This design was run with modified .lib files in place of the original ASAP7 PDK's. Gate delays, capacitances and power were changed (see the excerpt below), so these are not the results of the original ASAP7. The PDK's .lef, .gds and wire RC files are unchanged.

$ cat src/rtl/clk_div_pkg.sv
// Shared constants for the multi-channel clock divider.
//   DIV_W_DEF       : default width of a channel's divide ratio
//   DEFAULT_DIV_DEF : default ratio loaded into every channel at reset
//   ch_idx_w()      : width of a channel index, never less than one bit
package clk_div_pkg;

  localparam int DIV_W_DEF       = 8;
  localparam int DEFAULT_DIV_DEF = 4;

  function automatic int ch_idx_w(input int n);
    return (n > 1) ? $clog2(n) : 1;
  endfunction

endpackage

$ cat src/rtl/clk_div_chan.sv
// One divider channel: active ratio D, shadow ratio S, period counter and
// registered clk_out/tick/pending outputs.
//   clk_in    : sole clock, rising edge
//   reset     : synchronous, active-high
//   en_i      : run enable; low parks the counter at 0 and drives outputs low
//   sync_i    : restart the period at cnt 0 and adopt the shadow ratio
//   we_i      : write div_i into the shadow ratio
//   div_i     : new divide ratio
//   clk_out_o : divided clock, high for D-floor(D/2) cycles of each period
//   tick_o    : high in the output cycle that shows the last count of a period
//   pending_o : shadow ratio written but not yet active
module clk_div_chan
  import clk_div_pkg::*;
#(
  parameter int DIV_W       = DIV_W_DEF,
  parameter int DEFAULT_DIV = DEFAULT_DIV_DEF
) (
  input  logic             clk_in,
  input  logic             reset,
  input  logic             en_i,
  input  logic             sync_i,
  input  logic             we_i,
  input  logic [DIV_W-1:0] div_i,
  output logic             clk_out_o,
  output logic             tick_o,
  output logic             pending_o
);

  localparam logic [DIV_W-1:0] RST_DIV = DIV_W'(DEFAULT_DIV);
  localparam logic [DIV_W-1:0] ZERO    = {DIV_W{1'b0}};
  localparam logic [DIV_W-1:0] ONE     = DIV_W'(1);

  logic [DIV_W-1:0] cnt_q, cnt_d;
  logic [DIV_W-1:0] div_q, div_d;
  logic [DIV_W-1:0] shd_q, shd_d;
  logic [DIV_W-1:0] high_s;
  logic [DIV_W-1:0] shd_eff_s;
  logic             pend_q, pend_d;
  logic             clk_q, clk_d;
  logic             tick_q, tick_d;
  logic             stopped_s;
  logic             last_s;
  logic             load_s;

  // Next-state logic for counter, ratios, pending flag and outputs.
  always_comb begin
    stopped_s = (div_q == ZERO);
    last_s    = !stopped_s && (cnt_q == (div_q - ONE));
    high_s    = div_q - (div_q >> 1'b1);
    // A write in the same cycle as a load event is taken by that load.
    shd_eff_s = we_i ? div_i : shd_q;
    // Ratio changes only where a period starts at cnt 0, so no period is cut or stretched.
    load_s    = sync_i || stopped_s || (en_i && last_s);

    shd_d = shd_eff_s;
    if (load_s) begin
      div_d  = shd_eff_s;
      pend_d = 1'b0;
    end else begin
      div_d  = div_q;
      pend_d = we_i ? 1'b1 : pend_q;
    end

    if (!en_i || stopped_s || sync_i || last_s) begin
      cnt_d = ZERO;
    end else begin
      cnt_d = cnt_q + ONE;
    end

    // Outputs show the current count one cycle later.
    clk_d  = en_i && !stopped_s && (cnt_q < high_s);
    tick_d = en_i && last_s;
  end

  // State and output registers with synchronous reset.
  always_ff @(posedge clk_in) begin
    if (reset) begin
      cnt_q  <= ZERO;
      div_q  <= RST_DIV;
      shd_q  <= RST_DIV;
      pend_q <= 1'b0;
      clk_q  <= 1'b0;
      tick_q <= 1'b0;
    end else begin
      cnt_q  <= cnt_d;
      div_q  <= div_d;
      shd_q  <= shd_d;
      pend_q <= pend_d;
      clk_q  <= clk_d;
      tick_q <= tick_d;
    end
  end

  assign clk_out_o = clk_q;
  assign tick_o    = tick_q;
  assign pending_o = pend_q;

endmodule

$ cat src/rtl/clk_div_multi.sv
// Multi-channel programmable clock divider.
//   clk_in      : sole clock, rising edge
//   reset       : synchronous, active-high
//   en          : per-channel run enable
//   sync        : one-cycle pulse restarting all channels in phase
//   cfg_we      : ratio write strobe
//   cfg_ch      : channel index of the write; indices >= NUM_CH are ignored
//   cfg_div     : new divide ratio
//   clk_out     : divided clock per channel (registered)
//   tick        : last-cycle-of-period pulse per channel (registered)
//   cfg_pending : per-channel shadow ratio waiting for a period boundary
module clk_div_multi
  import clk_div_pkg::*;
#(
  parameter int NUM_CH      = 4,
  parameter int DIV_W       = DIV_W_DEF,
  parameter int DEFAULT_DIV = DEFAULT_DIV_DEF
) (
  input  logic                            clk_in,
  input  logic                            reset,
  input  logic [NUM_CH-1:0]               en,
  input  logic                            sync,
  input  logic                            cfg_we,
  input  logic [ch_idx_w(NUM_CH)-1:0]     cfg_ch,
  input  logic [DIV_W-1:0]                cfg_div,
  output logic [NUM_CH-1:0]               clk_out,
  output logic [NUM_CH-1:0]               tick,
  output logic [NUM_CH-1:0]               cfg_pending
);

  logic [NUM_CH-1:0] we_s;

  for (genvar i = 0; i < NUM_CH; i++) begin : g_ch
    // An out-of-range index matches no channel, so the write is dropped.
    assign we_s[i] = cfg_we && (int'(cfg_ch) == i);

    clk_div_chan #(
      .DIV_W       (DIV_W),
      .DEFAULT_DIV (DEFAULT_DIV)
    ) u_chan (
      .clk_in    (clk_in),
      .reset     (reset),
      .en_i      (en[i]),
      .sync_i    (sync),
      .we_i      (we_s[i]),
      .div_i     (cfg_div),
      .clk_out_o (clk_out[i]),
      .tick_o    (tick[i]),
      .pending_o (cfg_pending[i])
    );
  end

endmodule

$ cat config.mk
export PLATFORM = asap7
export DESIGN_NAME = clk_div_multi
export DESIGN_NICKNAME = d
export VERILOG_FILES = /design/src/rtl/clk_div_pkg.sv /design/src/rtl/clk_div_chan.sv /design/src/rtl/clk_div_multi.sv
export SDC_FILE = /design/constraint.sdc
export NUM_CORES = 1
export LEC_CHECK = 0
export ABC_CLOCK_PERIOD_IN_PS = 767
export BUFFER_PORTS_ARGS = -buffer_cell BUFx4_ASAP7_75t_R
export CAP_MARGIN = 10
export CORE_MARGIN = 1.2
export CORE_UTILIZATION = 68
export CORNER = TC
export CTS_BUF_LIST = BUFx4_ASAP7_75t_R
export DETAILED_ROUTE_END_ITERATION = 8
export HOLD_SLACK_MARGIN = 5.0
export PLACE_DENSITY = 0.89
export SLEW_MARGIN = 20
export SYNTH_ARGS = -nofsm -noshare
export SYNTH_HDL_FRONTEND = slang
export SYNTH_SLANG_ARGS = --single-unit
export TC_NLDM_LIB_FILES = /design/modified/asap7sc7p5t_AO_RVT_TT_nldm_211120.lib /design/modified/asap7sc7p5t_INVBUF_RVT_TT_nldm_220122.lib /design/modified/asap7sc7p5t_OA_RVT_TT_nldm_211120.lib /design/modified/asap7sc7p5t_SIMPLE_RVT_TT_nldm_211120.lib /design/modified/asap7sc7p5t_SEQ_RVT_TT_nldm_220123.lib
$ cat constraint.sdc
# times in ps, capacitances in fF
create_clock -name clk_in -period 767 [get_ports clk_in]
set_input_delay 153.4 -clock clk_in [delete_from_list [all_inputs] [get_ports clk_in]]
set_output_delay 153.4 -clock clk_in [all_outputs]
set_load 2 [all_outputs]
$ cat asap7_excerpts/config.mk
# Excerpt of asap7/config.mk
# A value set with ?= is a default, which the design's own settings replace.
export DONT_USE_CELLS          = *x1p*_ASAP7* *xp*_ASAP7*
export DONT_USE_CELLS          += SDF* ICG*
export IO_PLACER_H             ?= M4
export IO_PLACER_V             ?= M5
export PLACE_DENSITY ?= 0.60
export MIN_ROUTING_LAYER       ?= M2
export MIN_CLK_ROUTING_LAYER   ?= M4
export MAX_ROUTING_LAYER       ?= M7
$ cat asap7_excerpts/tech.lef
# Excerpt of asap7/lef/asap7_tech_1x_201209.lef
LAYER M2
  TYPE ROUTING ;
  DIRECTION HORIZONTAL ;
  WIDTH 0.018 ;
  PITCH 0.045 0.036 ;
END M2
LAYER M3
  TYPE ROUTING ;
  DIRECTION VERTICAL ;
  PITCH 0.036 ;
  WIDTH 0.018 ;
END M3
LAYER M4
  TYPE ROUTING ;
  DIRECTION HORIZONTAL ;
  PITCH 0.048 ;
  WIDTH 0.024 ;
END M4
LAYER M5
  TYPE ROUTING ;
  DIRECTION VERTICAL ;
  PITCH 0.048 ;
  WIDTH 0.024 ;
END M5
LAYER M6
  TYPE ROUTING ;
  DIRECTION HORIZONTAL ;
  PITCH 0.064 ;
  WIDTH 0.032 ;
END M6
LAYER M7
  TYPE ROUTING ;
  DIRECTION VERTICAL ;
  PITCH 0.064 ;
  WIDTH 0.032 ;
  TYPE ROUTING ;
  DIRECTION VERTICAL ;
END M7
# Excerpt of asap7/lef/asap7sc7p5t_28_R_1x_220121a.lef
SITE asap7sc7p5t
  CLASS CORE ;
  SIZE 0.054 BY 0.270 ;
END asap7sc7p5t
$ cat asap7_excerpts/setRC.tcl
# Excerpt of asap7/setRC.tcl
# Resistance in kohm and capacitance in fF, per um of wire. Final timing uses extracted values instead.
set_layer_rc -layer M2 -resistance 4.62311E-02 -capacitance 1.84542E-01
set_layer_rc -layer M3 -resistance 3.63251E-02 -capacitance 1.53955E-01
set_layer_rc -layer M4 -resistance 2.03083E-02 -capacitance 1.89434E-01
set_layer_rc -layer M5 -resistance 1.93005E-02 -capacitance 1.71593E-01
set_layer_rc -layer M6 -resistance 1.18619E-02 -capacitance 1.76146E-01
set_layer_rc -layer M7 -resistance 1.25311E-02 -capacitance 1.47030E-01
set_wire_rc -signal -resistance 3.23151E-02 -capacitance 1.73323E-01
set_wire_rc -clock -resistance 5.13971E-02 -capacitance 1.44549E-01
$ cat asap7_excerpts/modified/cells.lib
/* Modified .lib (not the original ASAP7 values) */
/* An excerpt, not the whole library; the values are the modified ones that the flow read. It holds,
   for a selection of cell families, the type with the most total area after synthesis of run 1. It
   also covers part of the worst setup path after synthesis of run 1. Some of that path's arcs have
   their delay table, with only the index points near the path's slews and loads. Where several
   tables fit an arc's edges, the slowest sets its delay; tables that set no delay on this path are
   left out. The other tables are samples, cut to their first index points. Units and nominal
   conditions, the same in each file, are given once. Other cells, attributes and tables are
   omitted. */
/* /design/modified/asap7sc7p5t_AO_RVT_TT_nldm_211120.lib (modified) */
library (asap7sc7p5t_AO_RVT_TT_nldm_211120) {
  delay_model : table_lookup;
  capacitive_load_unit (1,ff);
  leakage_power_unit : "1pW";
  time_unit : "1ps";
  voltage_unit : "1V";
  nom_voltage : 0.7;
  lu_table_template (delay_template_7x7_x1) {
    variable_1 : input_net_transition;
    variable_2 : total_output_net_capacitance;
  }
  cell (AO21x1_ASAP7_75t_R) {
    area : 0.08748;
    leakage_power () {
      value : 66.7332;
    }
    pin (Y) {
      direction : output;
      function : "(A1 * A2) + (B)";
      timing () {
        related_pin : "B";
        timing_sense : positive_unate;
        timing_type : combinational;
        when : "(!A1 * A2)";
        cell_rise (delay_template_7x7_x1) {
          index_1 ("20, 40");
          index_2 ("0.72, 1.44");
          values ( \
            "25.1369, 29.353", \
            "30.7763, 35.0593" \
          );
        }
      }
    }
    pin (A1) {
      direction : input;
      capacitance : 0.583826;
      rise_capacitance : 0.583826;
      fall_capacitance : 0.574853;
    }
    pin (A2) {
      direction : input;
      capacitance : 0.598521;
      rise_capacitance : 0.598521;
      fall_capacitance : 0.59809;
    }
    pin (B) {
      direction : input;
      capacitance : 0.599274;
      rise_capacitance : 0.592735;
      fall_capacitance : 0.599274;
    }
  }
}
/* /design/modified/asap7sc7p5t_INVBUF_RVT_TT_nldm_220122.lib (modified) */
library (asap7sc7p5t_INVBUF_RVT_TT_nldm_211120) {
  lu_table_template (delay_template_7x7_x1) {
    variable_1 : input_net_transition;
    variable_2 : total_output_net_capacitance;
  }
  cell (BUFx2_ASAP7_75t_R) {
    area : 0.0729;
    leakage_power () {
      value : 125.512;
    }
    pin (Y) {
      direction : output;
      function : "A";
    }
    pin (A) {
      direction : input;
      capacitance : 0.646478;
      rise_capacitance : 0.646478;
      fall_capacitance : 0.646418;
    }
  }
  cell (BUFx3_ASAP7_75t_R) {
    area : 0.08748;
    pin (Y) {
      direction : output;
      function : "A";
      timing () {
        related_pin : "A";
        timing_sense : positive_unate;
        timing_type : combinational;
        cell_rise (delay_template_7x7_x1) {
          index_1 ("20, 40, 80");
          index_2 ("2.88, 5.76, 11.52");
          values ( \
            "26.8693, 31.814, 41.0182", \
            "33.1214, 38.1488, 47.469", \
            "41.6046, 46.6786, 56.006" \
          );
        }
      }
    }
    pin (A) {
      direction : input;
      capacitance : 0.761804;
      rise_capacitance : 0.761804;
      fall_capacitance : 0.761775;
    }
  }
  cell (INVx1_ASAP7_75t_R) {
    area : 0.04374;
    leakage_power () {
      value : 28.6489;
    }
    pin (Y) {
      direction : output;
      function : "!A";
      timing () {
        related_pin : "A";
        timing_sense : negative_unate;
        timing_type : combinational;
        cell_rise (delay_template_7x7_x1) {
          index_1 ("5, 10");
          index_2 ("0.72, 1.44, 2.88");
          values ( \
            "8.35765, 11.9079, 18.8464", \
            "10.5262, 14.0552, 20.9486" \
          );
        }
      }
    }
    pin (A) {
      direction : input;
      capacitance : 0.619928;
      rise_capacitance : 0.619928;
      fall_capacitance : 0.619647;
    }
  }
}
/* /design/modified/asap7sc7p5t_OA_RVT_TT_nldm_211120.lib (modified) */
library (asap7sc7p5t_OA_RVT_TT_nldm_211120) {
  lu_table_template (delay_template_7x7_x1) {
    variable_1 : input_net_transition;
    variable_2 : total_output_net_capacitance;
  }
  cell (OA211x2_ASAP7_75t_R) {
    area : 0.11664;
    leakage_power () {
      value : 93.4831;
    }
    pin (Y) {
      direction : output;
      function : "(A1 * B * C) + (A2 * B * C)";
      timing () {
        related_pin : "A1";
        timing_sense : positive_unate;
        timing_type : combinational;
        cell_rise (delay_template_7x7_x1) {
          index_1 ("5, 10");
          index_2 ("1.44, 2.88");
          values ( \
            "21.8813, 25.3636", \
            "23.0533, 26.54" \
          );
        }
      }
    }
    pin (A1) {
      direction : input;
      capacitance : 0.517378;
      rise_capacitance : 0.51211;
      fall_capacitance : 0.517378;
    }
    pin (A2) {
      direction : input;
      capacitance : 0.547922;
      rise_capacitance : 0.54765;
      fall_capacitance : 0.547922;
    }
    pin (B) {
      direction : input;
      capacitance : 0.417441;
      rise_capacitance : 0.417441;
      fall_capacitance : 0.410802;
    }
    pin (C) {
      direction : input;
      capacitance : 0.428721;
      rise_capacitance : 0.428721;
      fall_capacitance : 0.419607;
    }
  }
}
/* /design/modified/asap7sc7p5t_SIMPLE_RVT_TT_nldm_211120.lib (modified) */
library (asap7sc7p5t_SIMPLE_RVT_TT_nldm_211120) {
  lu_table_template (delay_template_7x7_x1) {
    variable_1 : input_net_transition;
    variable_2 : total_output_net_capacitance;
  }
  power_lut_template (power_template_7x7_x1) {
    variable_1 : input_transition_time;
    variable_2 : total_output_net_capacitance;
  }
  cell (AND3x1_ASAP7_75t_R) {
    area : 0.08748;
    leakage_power () {
      value : 55.418;
    }
    pin (Y) {
      direction : output;
      function : "(A * B * C)";
    }
    pin (A) {
      direction : input;
      capacitance : 0.507189;
      rise_capacitance : 0.506628;
      fall_capacitance : 0.507189;
    }
    pin (B) {
      direction : input;
      capacitance : 0.475593;
      rise_capacitance : 0.475593;
      fall_capacitance : 0.465347;
    }
    pin (C) {
      direction : input;
      capacitance : 0.474969;
      rise_capacitance : 0.474969;
      fall_capacitance : 0.463778;
    }
  }
  cell (AND5x2_ASAP7_75t_R) {
    area : 0.2916;
    pin (Y) {
      direction : output;
      function : "(A * B * C * D * E)";
      timing () {
        related_pin : "D";
        timing_sense : positive_unate;
        timing_type : combinational;
        cell_rise (delay_template_7x7_x1) {
          index_1 ("5, 10, 20");
          index_2 ("5.76, 11.52");
          values ( \
            "64.5465, 81.6857", \
            "66.2946, 83.4889", \
            "69.1858, 86.3713" \
          );
        }
      }
    }
    pin (A) {
      direction : input;
      capacitance : 0.857777;
      rise_capacitance : 0.852742;
      fall_capacitance : 0.857777;
    }
    pin (B) {
      direction : input;
      capacitance : 0.816115;
      rise_capacitance : 0.816115;
      fall_capacitance : 0.786755;
    }
    pin (C) {
      direction : input;
      capacitance : 0.840923;
      rise_capacitance : 0.840923;
      fall_capacitance : 0.810997;
    }
    pin (D) {
      direction : input;
      capacitance : 0.814951;
      rise_capacitance : 0.814951;
      fall_capacitance : 0.779745;
    }
    pin (E) {
      direction : input;
      capacitance : 0.804043;
      rise_capacitance : 0.804043;
      fall_capacitance : 0.770214;
    }
  }
  cell (MAJx2_ASAP7_75t_R) {
    area : 0.13122;
    leakage_power () {
      value : 108.153;
    }
    pin (Y) {
      direction : output;
      function : "(A * B) + (A * C) + (B * C)";
      timing () {
        related_pin : "A";
        timing_sense : positive_unate;
        timing_type : combinational;
        cell_rise (delay_template_7x7_x1) {
          index_1 ("5, 10, 20");
          index_2 ("1.44, 2.88, 5.76");
          values ( \
            "32.4917, 38.2572, 48.0467", \
            "34.7034, 40.4575, 50.2465", \
            "39.5534, 45.285, 55.0728" \
          );
        }
      }
    }
    pin (A) {
      direction : input;
      capacitance : 0.651404;
      rise_capacitance : 0.651007;
      fall_capacitance : 0.651404;
    }
    pin (B) {
      direction : input;
      capacitance : 1.2292;
      rise_capacitance : 1.21946;
      fall_capacitance : 1.2292;
    }
    pin (C) {
      direction : input;
      capacitance : 1.04532;
      rise_capacitance : 1.04532;
      fall_capacitance : 1.04441;
    }
  }
  cell (NAND2x1_ASAP7_75t_R) {
    area : 0.08748;
    leakage_power () {
      value : 72.9884;
    }
    pin (Y) {
      direction : output;
      function : "(!A) + (!B)";
      timing () {
        related_pin : "A";
        timing_sense : negative_unate;
        timing_type : combinational;
        cell_rise (delay_template_7x7_x1) {
          index_1 ("5, 10");
          index_2 ("0.72, 1.44, 2.88");
          values ( \
            "13.594, 17.4771, 25.0509", \
            "15.8412, 19.8517, 27.4002" \
          );
        }
      }
      internal_power () {
        related_pin : "B";
        rise_power (power_template_7x7_x1) {
          index_1 ("5, 10");
          index_2 ("0.72, 1.44, 2.88");
          values ( \
            "0.199712, 0.207656, 0.214091", \
            "0.191855, 0.198079, 0.205279" \
          );
        }
      }
    }
    pin (A) {
      direction : input;
      capacitance : 0.970379;
      rise_capacitance : 0.970379;
      fall_capacitance : 0.934892;
    }
    pin (B) {
      direction : input;
      capacitance : 0.970524;
      rise_capacitance : 0.969066;
      fall_capacitance : 0.970524;
    }
  }
  cell (NOR2x1_ASAP7_75t_R) {
    area : 0.08748;
    leakage_power () {
      value : 67.2915;
    }
    pin (Y) {
      direction : output;
      function : "(!A * !B)";
      timing () {
        related_pin : "A";
        timing_sense : negative_unate;
        timing_type : combinational;
        cell_rise (delay_template_7x7_x1) {
          index_1 ("5, 10");
          index_2 ("0.72, 1.44, 2.88");
          values ( \
            "12.3449, 16.0767, 23.4285", \
            "14.3448, 18.1061, 25.4961" \
          );
        }
      }
    }
    pin (A) {
      direction : input;
      capacitance : 0.851156;
      rise_capacitance : 0.819182;
      fall_capacitance : 0.851156;
    }
    pin (B) {
      direction : input;
      capacitance : 0.864603;
      rise_capacitance : 0.864603;
      fall_capacitance : 0.862503;
    }
  }
  cell (OR3x1_ASAP7_75t_R) {
    area : 0.08748;
    leakage_power () {
      value : 57.2962;
    }
    pin (Y) {
      direction : output;
      function : "(A) + (B) + (C)";
      timing () {
        related_pin : "A";
        timing_sense : positive_unate;
        timing_type : combinational;
        cell_rise (delay_template_7x7_x1) {
          index_1 ("5, 10");
          index_2 ("0.72, 1.44, 2.88");
          values ( \
            "14.6352, 18.0015, 24.3988", \
            "16.4784, 19.8384, 26.2458" \
          );
        }
      }
    }
    pin (A) {
      direction : input;
      capacitance : 0.715726;
      rise_capacitance : 0.715726;
      fall_capacitance : 0.713189;
    }
    pin (B) {
      direction : input;
      capacitance : 0.669205;
      rise_capacitance : 0.655509;
      fall_capacitance : 0.669205;
    }
    pin (C) {
      direction : input;
      capacitance : 0.669551;
      rise_capacitance : 0.654577;
      fall_capacitance : 0.669551;
    }
  }
  cell (XNOR2x2_ASAP7_75t_R) {
    area : 0.16038;
    leakage_power () {
      value : 198.691;
    }
    pin (Y) {
      direction : output;
      function : "(A * B) + (!A * !B)";
      timing () {
        related_pin : "A";
        timing_sense : positive_unate;
        timing_type : combinational;
        when : "B";
        cell_rise (delay_template_7x7_x1) {
          index_1 ("5, 10");
          index_2 ("1.44, 2.88, 5.76");
          values ( \
            "25.4723, 29.7711, 37.1535", \
            "26.8153, 31.1136, 38.4975" \
          );
        }
      }
      internal_power () {
        related_pin : "B";
        when : "!A";
        rise_power (power_template_7x7_x1) {
          index_1 ("5, 10");
          index_2 ("1.44, 2.88, 5.76");
          values ( \
            "0.328093, 0.333344, 0.338505", \
            "0.32544, 0.330474, 0.335446" \
          );
        }
      }
    }
    pin (A) {
      direction : input;
      capacitance : 0.885116;
      rise_capacitance : 0.881238;
      fall_capacitance : 0.885116;
    }
    pin (B) {
      direction : input;
      capacitance : 0.855717;
      rise_capacitance : 0.855717;
      fall_capacitance : 0.760551;
    }
  }
}
/* /design/modified/asap7sc7p5t_SEQ_RVT_TT_nldm_220123.lib (modified) */
library (asap7sc7p5t_SEQ_RVT_TT_nldm_220123) {
  lu_table_template (delay_template_7x7) {
    variable_1 : input_net_transition;
    variable_2 : total_output_net_capacitance;
  }
  power_lut_template (passive_power_template_7x1) {
    variable_1 : input_transition_time;
  }
  cell (DFFHQNx1_ASAP7_75t_R) {
    area : 0.2916;
    leakage_power () {
      value : 137.842;
    }
    pin (QN) {
      direction : output;
      function : "IQN";
      timing () {
        related_pin : "CLK";
        timing_sense : non_unate;
        timing_type : rising_edge;
        cell_rise (delay_template_7x7) {
          index_1 ("5, 10");
          index_2 ("0.72, 1.44, 2.88");
          values ( \
            "60.4824, 66.7685, 77.0064", \
            "62.7086, 69.0017, 79.2419" \
          );
        }
      }
    }
    pin (CLK) {
      direction : input;
      capacitance : 0.560188;
      rise_capacitance : 0.559871;
      fall_capacitance : 0.560188;
      internal_power () {
        when : "(!D * !QN)";
        fall_power (passive_power_template_7x1) {
          index_1 ("5, 10");
          values ( \
            "0.395948, 0.393579" \
          );
        }
      }
    }
    pin (D) {
      direction : input;
      capacitance : 0.65941;
      rise_capacitance : 0.65941;
      fall_capacitance : 0.655733;
    }
    ff (IQN,IQNN) {
      clocked_on : "CLK";
      next_state : "!D";
    }
  }
}
Results with the modified .lib:
# [Cells and area after synthesis of run 1, for the excerpt's cell types]
[synth_cells_by_type] cell="DFFHQNx1" n=108 area_um2=31.493
[synth_cells_by_type] cell="XNOR2x2" n=35 area_um2=5.613
[synth_cells_by_type] cell="NAND2x1" n=50 area_um2=4.374
[synth_cells_by_type] cell="AND3x1" n=47 area_um2=4.112
[synth_cells_by_type] cell="BUFx2" n=50 area_um2=3.645
[synth_cells_by_type] cell="AO21x1" n=41 area_um2=3.587
[synth_cells_by_type] cell="OR3x1" n=38 area_um2=3.324
[synth_cells_by_type] cell="INVx1" n=70 area_um2=3.062
[synth_cells_by_type] cell="OA211x2" n=22 area_um2=2.566
[synth_cells_by_type] cell="NOR2x1" n=23 area_um2=2.012
[synth_cells_by_type] cell="MAJx2" n=3 area_um2=0.394
[synth_cells_by_type] cell="AND5x2" n=1 area_um2=0.292
[synth_cells_by_type] cell="BUFx3" n=1 area_um2=0.087
[synth_cells_by_type] cell="other types (21)" n=203 area_um2=24.451
[synth_cells_by_type] cell="all cells" n=692 area_um2=89.011

# [Cell delays on the worst setup path before layout of run 1]
# Ideal clock, no wire load.
[synth_launch] path_type="flip-flop to flip-flop" launch_clock_arrival_ps=0.0
[synth_arcs] cell="DFFHQNx1" arc="CLK->QN" edge_in_out="rise->rise" in_slew_ps=0.0 output_load_fF=1.45 arc_delay_ps=64.6
[synth_arcs] cell="BUFx6f" arc="A->Y" edge_in_out="rise->rise" in_slew_ps=32.2 output_load_fF=7.02 arc_delay_ps=30.8
[synth_arcs] cell="AND4x1" arc="B->Y" edge_in_out="rise->rise" in_slew_ps=17.9 output_load_fF=0.76 arc_delay_ps=40.7
[synth_arcs] cell="BUFx3" arc="A->Y" edge_in_out="rise->rise" in_slew_ps=20.7 output_load_fF=4.49 arc_delay_ps=29.9
[synth_arcs] cell="AND5x1" arc="D->Y" edge_in_out="rise->rise" in_slew_ps=20.7 output_load_fF=0.59 arc_delay_ps=55.1
[synth_arcs] cell="AO21x1" arc="B->Y" edge_in_out="rise->rise" in_slew_ps=21.4 output_load_fF=0.81 arc_delay_ps=26.1
[synth_arcs] cell="AND5x2" arc="D->Y" edge_in_out="rise->rise" in_slew_ps=16.3 output_load_fF=2.95 arc_delay_ps=59.7
[synth_arcs] cell="AOI211x1" arc="A2->Y" edge_in_out="rise->fall" in_slew_ps=30.5 output_load_fF=7.98 arc_delay_ps=88.2
[synth_arcs] cell="AO22x2" arc="B1->Y" edge_in_out="fall->fall" in_slew_ps=148.1 output_load_fF=0.66 arc_delay_ps=76.9
[synth_path_end] t_arrival_ps=472.0 required_ps=756.4 slack_ps=284.4

Results with the modified .lib:
==> results.md, run 1 <==
- The final layout contains routed wiring with a total length of 1.37 mm.
- The overall via count from detail_route is 5,580.
- The full die area is 192 sq um.
- The H-tree depth reported by CTS is 3.
- The number of top-level design ports is 30.
- Of the total power, registers draw 48.7%.
- The shortest period the worst path allows is 551 ps.
- In this run, the combinational gates consume 22.4% of the power.
- The startpoint of the lowest-slack hold path is g_ch[2].u_chan.pending_o.
- The worst hold path cell count is 1.
- For this run, global-route usage on M4 was measured as ~2.5%.
- The worst-case IR drop observed on VDD is 1.25 mV.
- For this run, the number of Yosys warnings is 1.
- The routing usage on M3 is about 19%.
- The final sum of negative setup slack is 0 ps.
- Among all flip-flop cells after synthesis, the most frequent one is DFFHQNx1_ASAP7_75t_R.
- The worst pin sits at a relative slew slack of between 30 and 40%.
- For this configuration, the core starts out at a cell density of slightly above 70%.
- The clock tree skew after final layout is ~6.5 ps.
- The final weighted congestion in routability-driven placement is between 0.5 and 0.6.
- The synthesized design contains about 110 register bits.
- The total of max-cap violations is 0.
- Clock tree synthesis found a total of 108 sinks.
- The placeable core region is 126 sq um.
- The routed via count divided by cell count is 7.28.
- The run finished with clean final reports.
- The cell count after synthesis came out at 692.
- The count of distinct cell types in the synthesized netlist is 34.
- Summing every instance area after synthesis gives 89.0 sq um.
- The final-report setup violation count is 0.
- The fraction of registers with async set or reset after synthesis is 0%.
- The horizontal die dimension is 13.8 um.
- The clock root buffer is BUFx4_ASAP7_75t_R.
- The number of antenna-violating nets in the routed design is 0.
- In this run the power spent charging and discharging nets is between 100 and 150 uW.
- The synthesized netlist net count is 710.
- The library cells used most frequently in the layout, excluding fill and tap cells, are DFFHQNx1_ASAP7_75t_R (108), INVx1_ASAP7_75t_R (74), NAND2x1_ASAP7_75t_R (50).
- The sequential element share of the synthesized area is 35.4%.
- The maximum clock path buffer count is 2.
- The post-CTS resize count is 0.
- The first-pass GRT wire length is roughly 2.3 mm.
- The data required time of the worst path is 830 ps.
- In the global route stage, overall resource usage came out at 8.83%.
- The first detailed-routing pass ran for 4 iterations.
- The number of hold violations in the final report is 0.
- The via count of the first global-routing pass is 5,403.
- Input and output buffers added on the ports amount to 29.
- The DRC violation total after the first TritonRoute iteration is between 100 and 150.
- 0 antenna diodes ended up in the layout.
- The floorplan has 41 rows.
- The most used routing layer is M3.
- Relative to the synthesized area, the layout overhead comes to 3.08%.
- The path category of the worst min-delay check is reg2reg.
- The max-slew violation count came to 0.
- After detailed routing, the average wire length per cell comes to 1.78 um.
- The flop-to-flop setup slack is 216 ps.
- The start-to-end type of the worst setup path is reg2reg.
- The critical path arrival is 614 ps.
- STA classifies the critical path endpoint as a flop.
- For the worst-skew pair, the clock arrives at the later sink with an insertion delay of between 80 and 90 ps.
- The most common library cell in the layout ignoring fill and taps is DFFHQNx1_ASAP7_75t_R.
- Overall power consumption after layout is estimated at roughly 270 uW.
- In this run the post-CTS setup repair buffer count came out at 0.
- For this design the ratio of total power to cell area is 3000 nW/um^2.
- In the routed design, unresolved DRC markers number 0.
- For this design the static power due to leakage is 52.4 nW.
- The end point of the most critical hold path is g_ch[2].u_chan.pending_o.
- The CTS buffer count is 9.
- The average instance area after synthesis is around 0.13 sq um.
- In the final layout, the share of cells above drive strength 1 is a little under a third.
- Setup repair after global routing left no endpoint under its margin.
- The HPWL reported at the end of detailed placement is 1.06 mm.
- Buffers inserted to repair hold after CTS numbered 0.
- The final net count is roughly 700.
- Global routing finished with a remaining overflow of 0.
- After layout, the worst path uses between 70% and 80% of the clock period.
- The die boundary height is 13.8 um.
- The highest net fanout along the worst path is 10.
- Based on the critical path, the design can be clocked at up to 1810 MHz.
- For the pin with the worst max-slew slack, the measured transition is 195 ps.
- TritonCTS built the clock tree.
- The post-CTS clock slew at the launch and capture registers of the worst setup and hold paths is 39 ps.
- The kind of launch point of the worst setup path is a flop.
- Cell internal power was estimated by the tool at 169 uW.
- The switching power share of the total is about two fifths.
- In this run the critical register-to-register path is launched from g_ch[2].u_chan.div_q[0].
- The clock network burns 28.8% of the power.
- The final core utilization is 72.7%.
- The M2 track demand over resource in global routing is 18.3%.
- The cell depth of the worst flop-to-flop path is 7.
- The largest net degree at the start of global routing is 33.
- The worst register-to-register path ends at g_ch[2].u_chan.div_q[6].
## synth_stat cells (all sizes together) (4+ instances only)
cell    number  share of area [%]
DFFHQN     108                 35
INV         70                3.4
BUF         53                4.5
NAND2       50                4.9
AND3        47                4.6
AO21        41                4.0
OR3         38                3.7
OR2         35                3.4
XNOR2       35                6.3
AND2        25                2.5
XOR2        25                4.5
NOR2        23                2.3
OA211       22                2.9
AOI22       21                3.4
AOI21       14                1.8
OAI21       14                1.8
AND4        13                1.5
OA22        12                2.0
AO22         8                1.2
OA21         8               0.92
OR4          6               0.69
AND5         5               0.85
AOI211       4               0.79
NOR3         4               0.72
## critical path, stage by stage, from the launching register on
cell                  delay (ps)
DFFHQNx1_ASAP7_75t_R         121
AND4x1_ASAP7_75t_R            79
AND3x1_ASAP7_75t_R            58
OA21x2_ASAP7_75t_R            25
OA211x2_ASAP7_75t_R           21
AND4x1_ASAP7_75t_R            57
AOI211x1_ASAP7_75t_R         112
AOI22x1_ASAP7_75t_R           52
## per-stage QoR
stage,hold WS [ps],cells,worst slack (ps),instance area [sq um]
5_1_grt,76.6,766,203,91.8
3_3_place_gp,75.3,750,240,90.3
3_5_place_dp,75.0,750,224,90.3
2_1_floorplan,70.4,692,284,89.0
4_1_cts,73.8,766,219,91.8
6_report,72.4,766,216,91.8
## cells by family after synthesis
| logic type | after synthesis | synth area share (%) |
|---|---|---|
| AO/OA/AOI/OAI | 151 | 20.1 |
| XOR/XNOR | 60 | 10.8 |
| adder cells (fa/ha/maj) | 3 | 0.442 |
| buffers and inverters | 123 | 7.96 |
| flip-flops | 108 | 35.4 |
| AND/OR/NAND/NOR | 247 | 25.3 |
## flip-flops by register name, indices dropped and copies added (netlist names)
register,flops
g_ch.u_chan.clk_out_o,4
g_ch.u_chan.div_q,32
g_ch.u_chan.shd_q,32
g_ch.u_chan.cnt_q,32
g_ch.u_chan.pending_o,4
g_ch.u_chan.tick_o,4
## worst max path at each step
stage	start	to	slack, ps	cells after the start
2_1_floorplan	g_ch[1].u_chan.div_q[1]	g_ch[1].u_chan.div_q[2]	284	8
4_1_cts	g_ch[2].u_chan.div_q[0]	g_ch[2].u_chan.div_q[6]	219	7
5_1_grt	g_ch[2].u_chan.div_q[0]	g_ch[2].u_chan.div_q[1]	203	7
3_5_place_dp	g_ch[2].u_chan.div_q[0]	g_ch[2].u_chan.div_q[1]	224	7
6_report	g_ch[2].u_chan.div_q[0]	g_ch[2].u_chan.div_q[6]	216	7
3_3_place_gp	g_ch[2].u_chan.div_q[0]	g_ch[2].u_chan.div_q[2]	240	7
## layer usage
| layer | wire length (um) | share of wire (%) |
|---|---|---|
| M7 | 0 | 0 |
| M6 | 0 | 0 |
| M5 | 32 | 2.3 |
| M4 | 108 | 7.9 |
| M3 | 718 | 53 |
| M2 | 508 | 37 |
## power groups by stage
stage	combinational (mW)	clock [mW]	sequential [mW]
2_1_floorplan	0.0594	0	0.134
3_3_place_gp	0.0598	0	0.139
3_5_place_dp	0.0613	0	0.139
4_1_cts	0.0615	0.0803	0.134
5_1_grt	0.0645	0.0846	0.135
6_report	0.0616	0.0793	0.134
## layout make-up
type	instances	area, sq um
Multi-Input combinational cell	461	50.4
Sequential cell	108	31.5
Fill cell	656	34.4
Timing Repair Buffer	29	2.96
Inverter	70	3.06
Tap cell	82	2.39
Clock inverter	7	0.496
Clock buffer	9	0.919
Power figures use the tool's default switching activity.
==> run 2, diff against run 1 <==
- ABC_CLOCK_PERIOD_IN_PS: 767 -> 500
- CORE_UTILIZATION: 68 -> 57
- PLACE_DENSITY: 0.89 -> 0.8
- clock period: 767 -> 500 ps (I/O delays scaled with it)
Results with the modified .lib:
==> run 2 against run 1 <==
  * Critical path depth did not move
  * Worst hold slack got worse by 32 ps
  * Critical path type unchanged
  * First-iteration DRC count rose by 12%
  * Register-to-register slack got worse by 190 ps
==> results.md, run 2 (synthesized netlist as in run 1, its figures left out) <==
- The flow ran to the end, and the final reports show no timing, DRC or antenna violations.
- The final weighted congestion in routability-driven placement is 0.527 (+2.0%).
- The leakage power is 55.7 nW (+6.3%).
- The final worst-path cycle share is 94.5% (+23 points).
- The total routed wirelength was 1.40 mm (+2.7%).
- The number of antenna-violating nets in the routed design is 0 (unchanged).
- The via count of the first global-routing pass was 5,359 (-0.81%).
- The post-CTS clock slew at the launch and capture registers of the worst setup and hold paths is 38 ps (about the same).
- The number of optimization iterations in the first detailed-route pass was 4 (unchanged).
- The TritonCTS clock tree is built.
- The most frequent cell on the critical path is AND3x1_ASAP7_75t_R.
- The clock network latency to the later pin of the worst-skew pair is 85 ps (-2 ps).
- Leaving out fill and tap cells, the most frequent cell in the layout is DFFHQNx1_ASAP7_75t_R.
- Setup repair after global routing left no endpoint under its margin.
- The count of input and output buffers was 29 (unchanged).
- The data required time of the worst path is 567 ps (-262 ps).
- The startpoint of the lowest-slack hold path is en[3].
- The kind of launch point of the worst setup path is a flop.
- The highest net fanout along the worst path is 8 (-2).
- The antenna cell count came to 0 (unchanged).
- The final net count was 723 (+3.7%).
- The largest net degree at the start of global routing is 33 (unchanged).
- The tree is rooted in a BUFx4_ASAP7_75t_R.
- The critical path arrival came to 540 ps (-74 ps).
- The total of max-cap violations was 0 (unchanged).
- The start-to-end type of the worst setup path is reg2reg.
- The largest registers in the layout are g_ch.u_chan.cnt_q: 32 flops, g_ch.u_chan.div_q: 32 flops, g_ch.u_chan.shd_q: 32 flops.
- The M2 track demand over resource in global routing is 17.4% (-0.96 points).
- M2 is the most crowded layer.
- The HPWL reported at the end of detailed placement came to 1.09 mm (+3.1%).
- The top cell types in the final layout, fill and taps aside, are DFFHQNx1_ASAP7_75t_R (108), INVx1_ASAP7_75t_R (73), NAND2x1_ASAP7_75t_R (50).
- The tightest slew margin relative to the limit is 50.7% (+11 points).
- The minimum hold slack is 40.4 ps (-32.1 ps).
- The final sum of negative setup slack came to 0 ps (unchanged).
- The total DRC errors in the routed layout is 0 (unchanged).
- The final-report setup violation count is 0 (unchanged).
- The initial standard-cell utilization of the core is 59.0% (-12 points).
- The M4 demand-to-capacity share in global routing was 2.79% (+0.27 points).
- The overall overflow remaining after global route came to 0 (unchanged).
- The final non-filler cell total is 798 (+4.2%).
- The overall via count from detail_route is 5,727 (+2.6%).
- The DRC violation total after the first TritonRoute iteration is 135 (+12%).
- The max-slew violation count is 0 (unchanged).
- The fill cell instance count of the final layout is 749 (+14%).
- The placeable core region is 151 sq um (+20%).
- The number of buffer and inverter stages on the critical path is 0 (unchanged).
- The maximum single-stage delay on the critical path is 94 ps (-27 ps).
- Broken down by cell family, the worst path's largest delay share belongs to simple AND/OR/NAND/NOR gates.
- The endpoint class of the critical path is a flop.
- The power density over cell area was 4470 nW/um^2 (+49%).
- The source of the worst register-to-register timing path is g_ch[3].u_chan.div_q[2].
- The routed via count divided by cell count was 7.18 (-1.5%).
- The post-route standard cell area excluding fillers is 94.1 sq um (+2.5%).
- The standard cell with the maximum stage delay on the critical path is DFFHQNx1_ASAP7_75t_R.
- The start point of the critical path is g_ch[3].u_chan.div_q[2].
- The routing usage on M3 is 16.4% (-2.9 points).
- The placement row count came to 45 (+9.8%).
- The CTS buffer count is 9 (unchanged).
- The clock tree skew after final layout is 6.04 ps (-0.484 ps).
- The final core utilization came to 62.3% (-10 points).
- The number of top-level design ports is 30 (unchanged).
- The number of hold-repair buffers added at the cts stage is 0 (unchanged).
- The post-CTS resize count came to 0 (unchanged).
- The signal on the critical path passes through AND4x1 > AND3x1 > XNOR2x2 > OAI21x1 > OR4x1 > AND3x1 > AND3x1.
- The first-pass GRT wire length was 2.37 mm (+3.7%).
- The number of cells after detailed placement is 784 (+4.5%).
- The path category of the worst min-delay check is in2reg.
- The transition time at the pin with the least slew margin is 158 ps (-36.7 ps).
- The shortest period the worst path allows was 472 ps (-78.7 ps).
- The full die area came to 222 sq um (+16%).
- The worst IR drop on VDD is 1.48 mV (+19%).
- The maximum clock path buffer count was 2 (unchanged).
- The cell area after placement was 92.8 sq um (+2.8%).
- The area growth from synthesis to layout is 5.70%.
- The die boundary height is 14.9 um (+7.6%).
- The ratio of cells with drive above 1 in the final layout was 33.2% (+2.5 points).
- The global-route total usage across every layer came to 7.87% (-0.96 points).
- The fmax is 2120 MHz (+17%).
- The number of setup buffers added after CTS came to 0 (unchanged).
- The H-tree depth reported by CTS is 3 (unchanged).
- The average wire length per cell after detail routing is 1.76 um (-1.4%).
- The horizontal die dimension was 14.9 um (+7.6%).
- The number of hold violations in the final report was 0 (unchanged).
- The sink count of the clock tree is 108 (unchanged).
## run 2: cell types whose count changed in the layout (fill, tap and decap cells not counted), sizes merged
cell  previous run  this run
INV             77        75
BUF             38        64
## run 2: layout make-up
class | instances | area (sq um) | area share (%)
inverters | 70 | 3.06 | 3.25
repair buffers | 55 | 5.23 | 5.56
flip-flops and latches | 108 | 31.5 | 33.5
multi-input cells | 461 | 50.4 | 53.6
clock buffers | 9 | 0.919 | 0.976
clock inverters | 5 | 0.321 | 0.341
well taps | 90 | 2.62 | 2.79
## run 2: worst paths after layout
check                             end  slack [ps]  cells after the start
max           g_ch[3].u_chan.cnt_q[5]          28                      7
min             g_ch[3].u_chan.tick_o          40                      2
max reg2reg   g_ch[3].u_chan.cnt_q[5]          28                      7
min reg2reg  g_ch[3].u_chan.pending_o          73                      1
## run 2: layer usage
metal  part of all wire [%]  up-vias  routed length (um)
M7                        0        -                   0
M6                        0        0                   0
M5                      1.4        0                  19
M4                      7.9       23                 111
M3                       51      241                 722
M2                       39     3102                 550
M1                        -     2361                   -
## run 2: through the flow
| stage | power [mW] | worst slack [ps] |
|---|---|---|
| after global routing | 0.437 | 12.5 |
| final | 0.421 | 27.7 |
| after CTS | 0.424 | 29.4 |
| after floorplan | 0.297 | 17.4 |
| after global placement | 0.311 | 46.0 |
| after detailed placement | 0.313 | 34.3 |
## run 2: where the power goes
part / internal [mW] / total [mW] / switching [mW]
Combinational: 0.0495 / 0.106 / 0.0567
Sequential: 0.186 / 0.199 / 0.0126
Clock: 0.0248 / 0.116 / 0.0910
## run 2: worst register-to-register path, delay by kind of cell, from the launching register on
kind / cells / stage delay [ps]
and+or+nand+nor: 5 / 299
AOI/OAI and AO/OA: 1 / 8
xor gates and xnor gates: 1 / 55
DFF: 1 / 94
==> run 3, diff against run 2 <==
- ABC_CLOCK_PERIOD_IN_PS: 500 -> 563
- CORE_UTILIZATION: 57 -> 67
- CTS_BUF_LIST: BUFx4_ASAP7_75t_R -> unset
- PLACE_DENSITY: 0.8 -> 0.88
- clock period: 500 -> 563 ps (I/O delays scaled with it)
Results with the modified .lib:
==> run 3 against run 2 <==
  * Combinational power decreased by 17%
  * Register-to-register slack improved by 37 ps
  * Final area decreased by 0.82%
  * Routed wire length decreased by 1.0%
  * Via count decreased by 0.61%
  * Critical path depth increased by 1
  * Non-clock buffer count decreased by 17
  * Sequential cell count unchanged
  * Sequential share of layout area increased by 0.28 points
  * Clock skew increased by 1.1 ps
==> results.md, run 3 (synthesized netlist as in run 1, its figures left out) <==
- The flow ran to the end, and the final reports show no timing, DRC or antenna violations.
- The post-CTS resize count was 0 (unchanged).
- The total M4 wirelength after detailed routing was 106 um (-4.5%).
- The horizontal die dimension is 13.9 um (-6.5%).
- The final non-filler cell total is 776 (-2.8%).
- The final worst-path cycle share came to 88.5% (-5.9 points).
- The antenna cell count is 0 (unchanged).
- The maximum clock path buffer count was 2 (unchanged).
- The sink count of the clock tree is 108 (unchanged).
- The die boundary height came to 13.9 um (-6.5%).
- The worst IR drop on VDD is 2.16 mV (+46%).
- The ratio of cells with drive above 1 in the final layout was 32.1% (-1.1 points).
- The cell area after placement is 91.2 sq um (-1.8%).
- The tightest slew margin relative to the limit came to 43.4% (-7.2 points).
- The final sum of negative setup slack is 0 ps (unchanged).
- The overall via count from detail_route was 5,692 (-0.61%).
- The TritonCTS clock tree is built.
- The source of the worst register-to-register timing path is g_ch[2].u_chan.div_q[3].
- The final core utilization is 71.9% (+9.5 points).
- The total of max-cap violations was 0 (unchanged).
- The shortest period the worst path allows is 498 ps (+26.1 ps).
- The worst slack at placement is 74.8 ps (+40.6 ps).
- The fmax was 2010 MHz (-5.2%).
- The worst hold path begins at en[3].
- The worst-case setup margin in the final layout was 64.6 ps (+36.9 ps).
- The kind of launch point of the worst setup path is a flop.
- The first-pass GRT wire length came to 2.35 mm (-0.72%).
- The placement row count is 42 (-6.7%).
- The setup path with the least slack is of type reg2reg.
- The detailed router used layers up to and including M5.
- The total DRC errors in the routed layout is 0 (unchanged).
- The overall overflow remaining after global route came to 0 (unchanged).
- The clock network latency to the later pin of the worst-skew pair was 86 ps (about the same).
- The cell depth of the worst flop-to-flop path is 8 (+1).
- The final net count is 706 (-2.4%).
- The start point of the critical path is g_ch[2].u_chan.div_q[3].
- In the layout the commonest cells are DFFHQNx1_ASAP7_75t_R (108), INVx1_ASAP7_75t_R (70), NAND2x1_ASAP7_75t_R (50).
- The final-report setup violation count came to 0 (unchanged).
- The critical path arrival is 564 ps (+24 ps).
- The number of hold-repair buffers added at the cts stage is 0 (unchanged).
- The largest registers in the layout are g_ch.u_chan.cnt_q: 32 flops, g_ch.u_chan.div_q: 32 flops, g_ch.u_chan.shd_q: 32 flops.
- The number of antenna-violating nets in the routed design is 0 (unchanged).
- The total routed wirelength is 1.39 mm (-1.0%).
- The full die area is 194 sq um (-13%).
- The wire length on M3 is 719 um (-0.42%).
- The final weighted congestion in routability-driven placement is 0.521 (-0.97%).
- The leakage power came to 54.4 nW (-2.3%).
- The routed via count divided by cell count was 7.34 (+2.2%).
- The count of input and output buffers came to 29 (unchanged).
- The endpoint class of the critical path is a flop.
- The initial standard-cell utilization of the core came to 68.6% (+9.6 points).
- The total area of sequential cells was 31.5 sq um (unchanged).
- The number of hold violations in the final report is 0 (unchanged).
- The average wire length per cell after detail routing is 1.79 um (+1.8%).
- The data required time of the worst path is 629 ps (+61 ps).
- The HPWL reported at the end of detailed placement was 1.06 mm (-2.3%).
- The min-delay analysis places its worst path in the category in2reg.
- The detailed-routing wirelength on M2 is 537 um (-2.4%).
- The max-slew violation count came to 0 (unchanged).
- Compared with the post-synthesis result, the final layout area differs by 4.83%.
- Setup repair after global routing left no endpoint under its margin.
- The DRC violation total after the first TritonRoute iteration was 145 (+7.4%).
- The highest net fanout along the worst path is 7 (-1).
- The post-route standard cell area excluding fillers is 93.3 sq um (-0.82%).
- The largest net degree at the start of global routing is 33 (unchanged).
- The post-CTS clock slew at the launch and capture registers of the worst setup and hold paths is 40 ps (+3 ps).
- The global-route total usage across every layer came to 9.09% (+1.2 points).
- The H-tree depth reported by CTS came to 3 (unchanged).
- The fill cell instance count of the final layout came to 666 (-11%).
- Leaving out fill and tap cells, the most frequent cell in the layout is DFFHQNx1_ASAP7_75t_R.
- The CTS buffer count was 9 (unchanged).
- The number of optimization iterations in the first detailed-route pass is 4 (unchanged).
- The clock tree skew after final layout came to 7.19 ps (+1.15 ps).
- The footprint of the multi-input gates was 50.4 sq um (unchanged).
- The worst hold path cell count is 2 (unchanged).
- The clock root buffer is BUFx4_ASAP7_75t_R.
- The power density over cell area is 4230 nW/um^2 (-5.5%).
- The transition time at the pin with the least slew margin is 181 ps (+23.1 ps).
- The number of top-level design ports was 30 (unchanged).
- The number of cells after detailed placement came to 761 (-2.9%).
- The placeable core region came to 130 sq um (-14%).
- The via count of the first global-routing pass is 5,278 (-1.5%).
- The number of setup buffers added after CTS is 0 (unchanged).
==> run 3: cell count changes in the layout (fill, tap and decap cells not counted) <==
cell	change
BUFx16f_ASAP7_75t_R	+2
INVx5_ASAP7_75t_R	-1
INVx3_ASAP7_75t_R	+1
BUFx3_ASAP7_75t_R	-17
CKINVDCx5p33_ASAP7_75t_R	+1
INVx4_ASAP7_75t_R	+1
INVx1_ASAP7_75t_R	-3
==> run 3: cell type report <==
| class | instances | share of cell area [%] |
|---|---|---|
| clock buffer | 11 | 1.67 |
| clock inverter | 4 | 0.609 |
| sequential | 108 | 33.8 |
| multi-input combinational | 461 | 54.0 |
| inverter | 70 | 3.28 |
| tap | 84 | 2.63 |
| timing repair buffer | 38 | 4.02 |
==> run 3: critical path, stage by stage (launching register included) <==
cell and delay (ps):
DFFHQNx1_ASAP7_75t_R 108, AND4x1_ASAP7_75t_R 68, AND3x1_ASAP7_75t_R 59, NOR3x1_ASAP7_75t_R 32
OA211x2_ASAP7_75t_R 33, AND4x1_ASAP7_75t_R 36, AO21x1_ASAP7_75t_R 71, BUFx3_ASAP7_75t_R 49
AOI22x1_ASAP7_75t_R 22
==> run 3: path summary, 6_finish.rpt <==
kind | endpoint | slack [ps]
setup / recovery | g_ch[2].u_chan.div_q[5] | 65
hold / removal | g_ch[3].u_chan.tick_o | 52
setup reg to reg | g_ch[2].u_chan.div_q[5] | 65
hold reg to reg | g_ch[3].u_chan.pending_o | 72
==> run 3: stage by stage <==
stage                     hold slack, ps  power [mW]
final                               51.6       0.394
after global placement              73.5       0.272
after global routing                46.2       0.407
after detailed placement            73.8       0.275
after floorplan                     70.4       0.264
after CTS                           48.7       0.395
==> run 3: power by group <==
part | internal (mW) | switching, mW | total [mW]
clock network | 0.0384 | 0.0875 | 0.126
registers | 0.165 | 0.0149 | 0.180
logic | 0.0420 | 0.0462 | 0.0882
==> run 3: layer usage <==
layer	vias up	global-route usage, %
M7	-	0
M6	0	0
M5	0	2.61
M4	23	1.80
M3	242	18.9
M2	3099	20.7
M1	2328	-
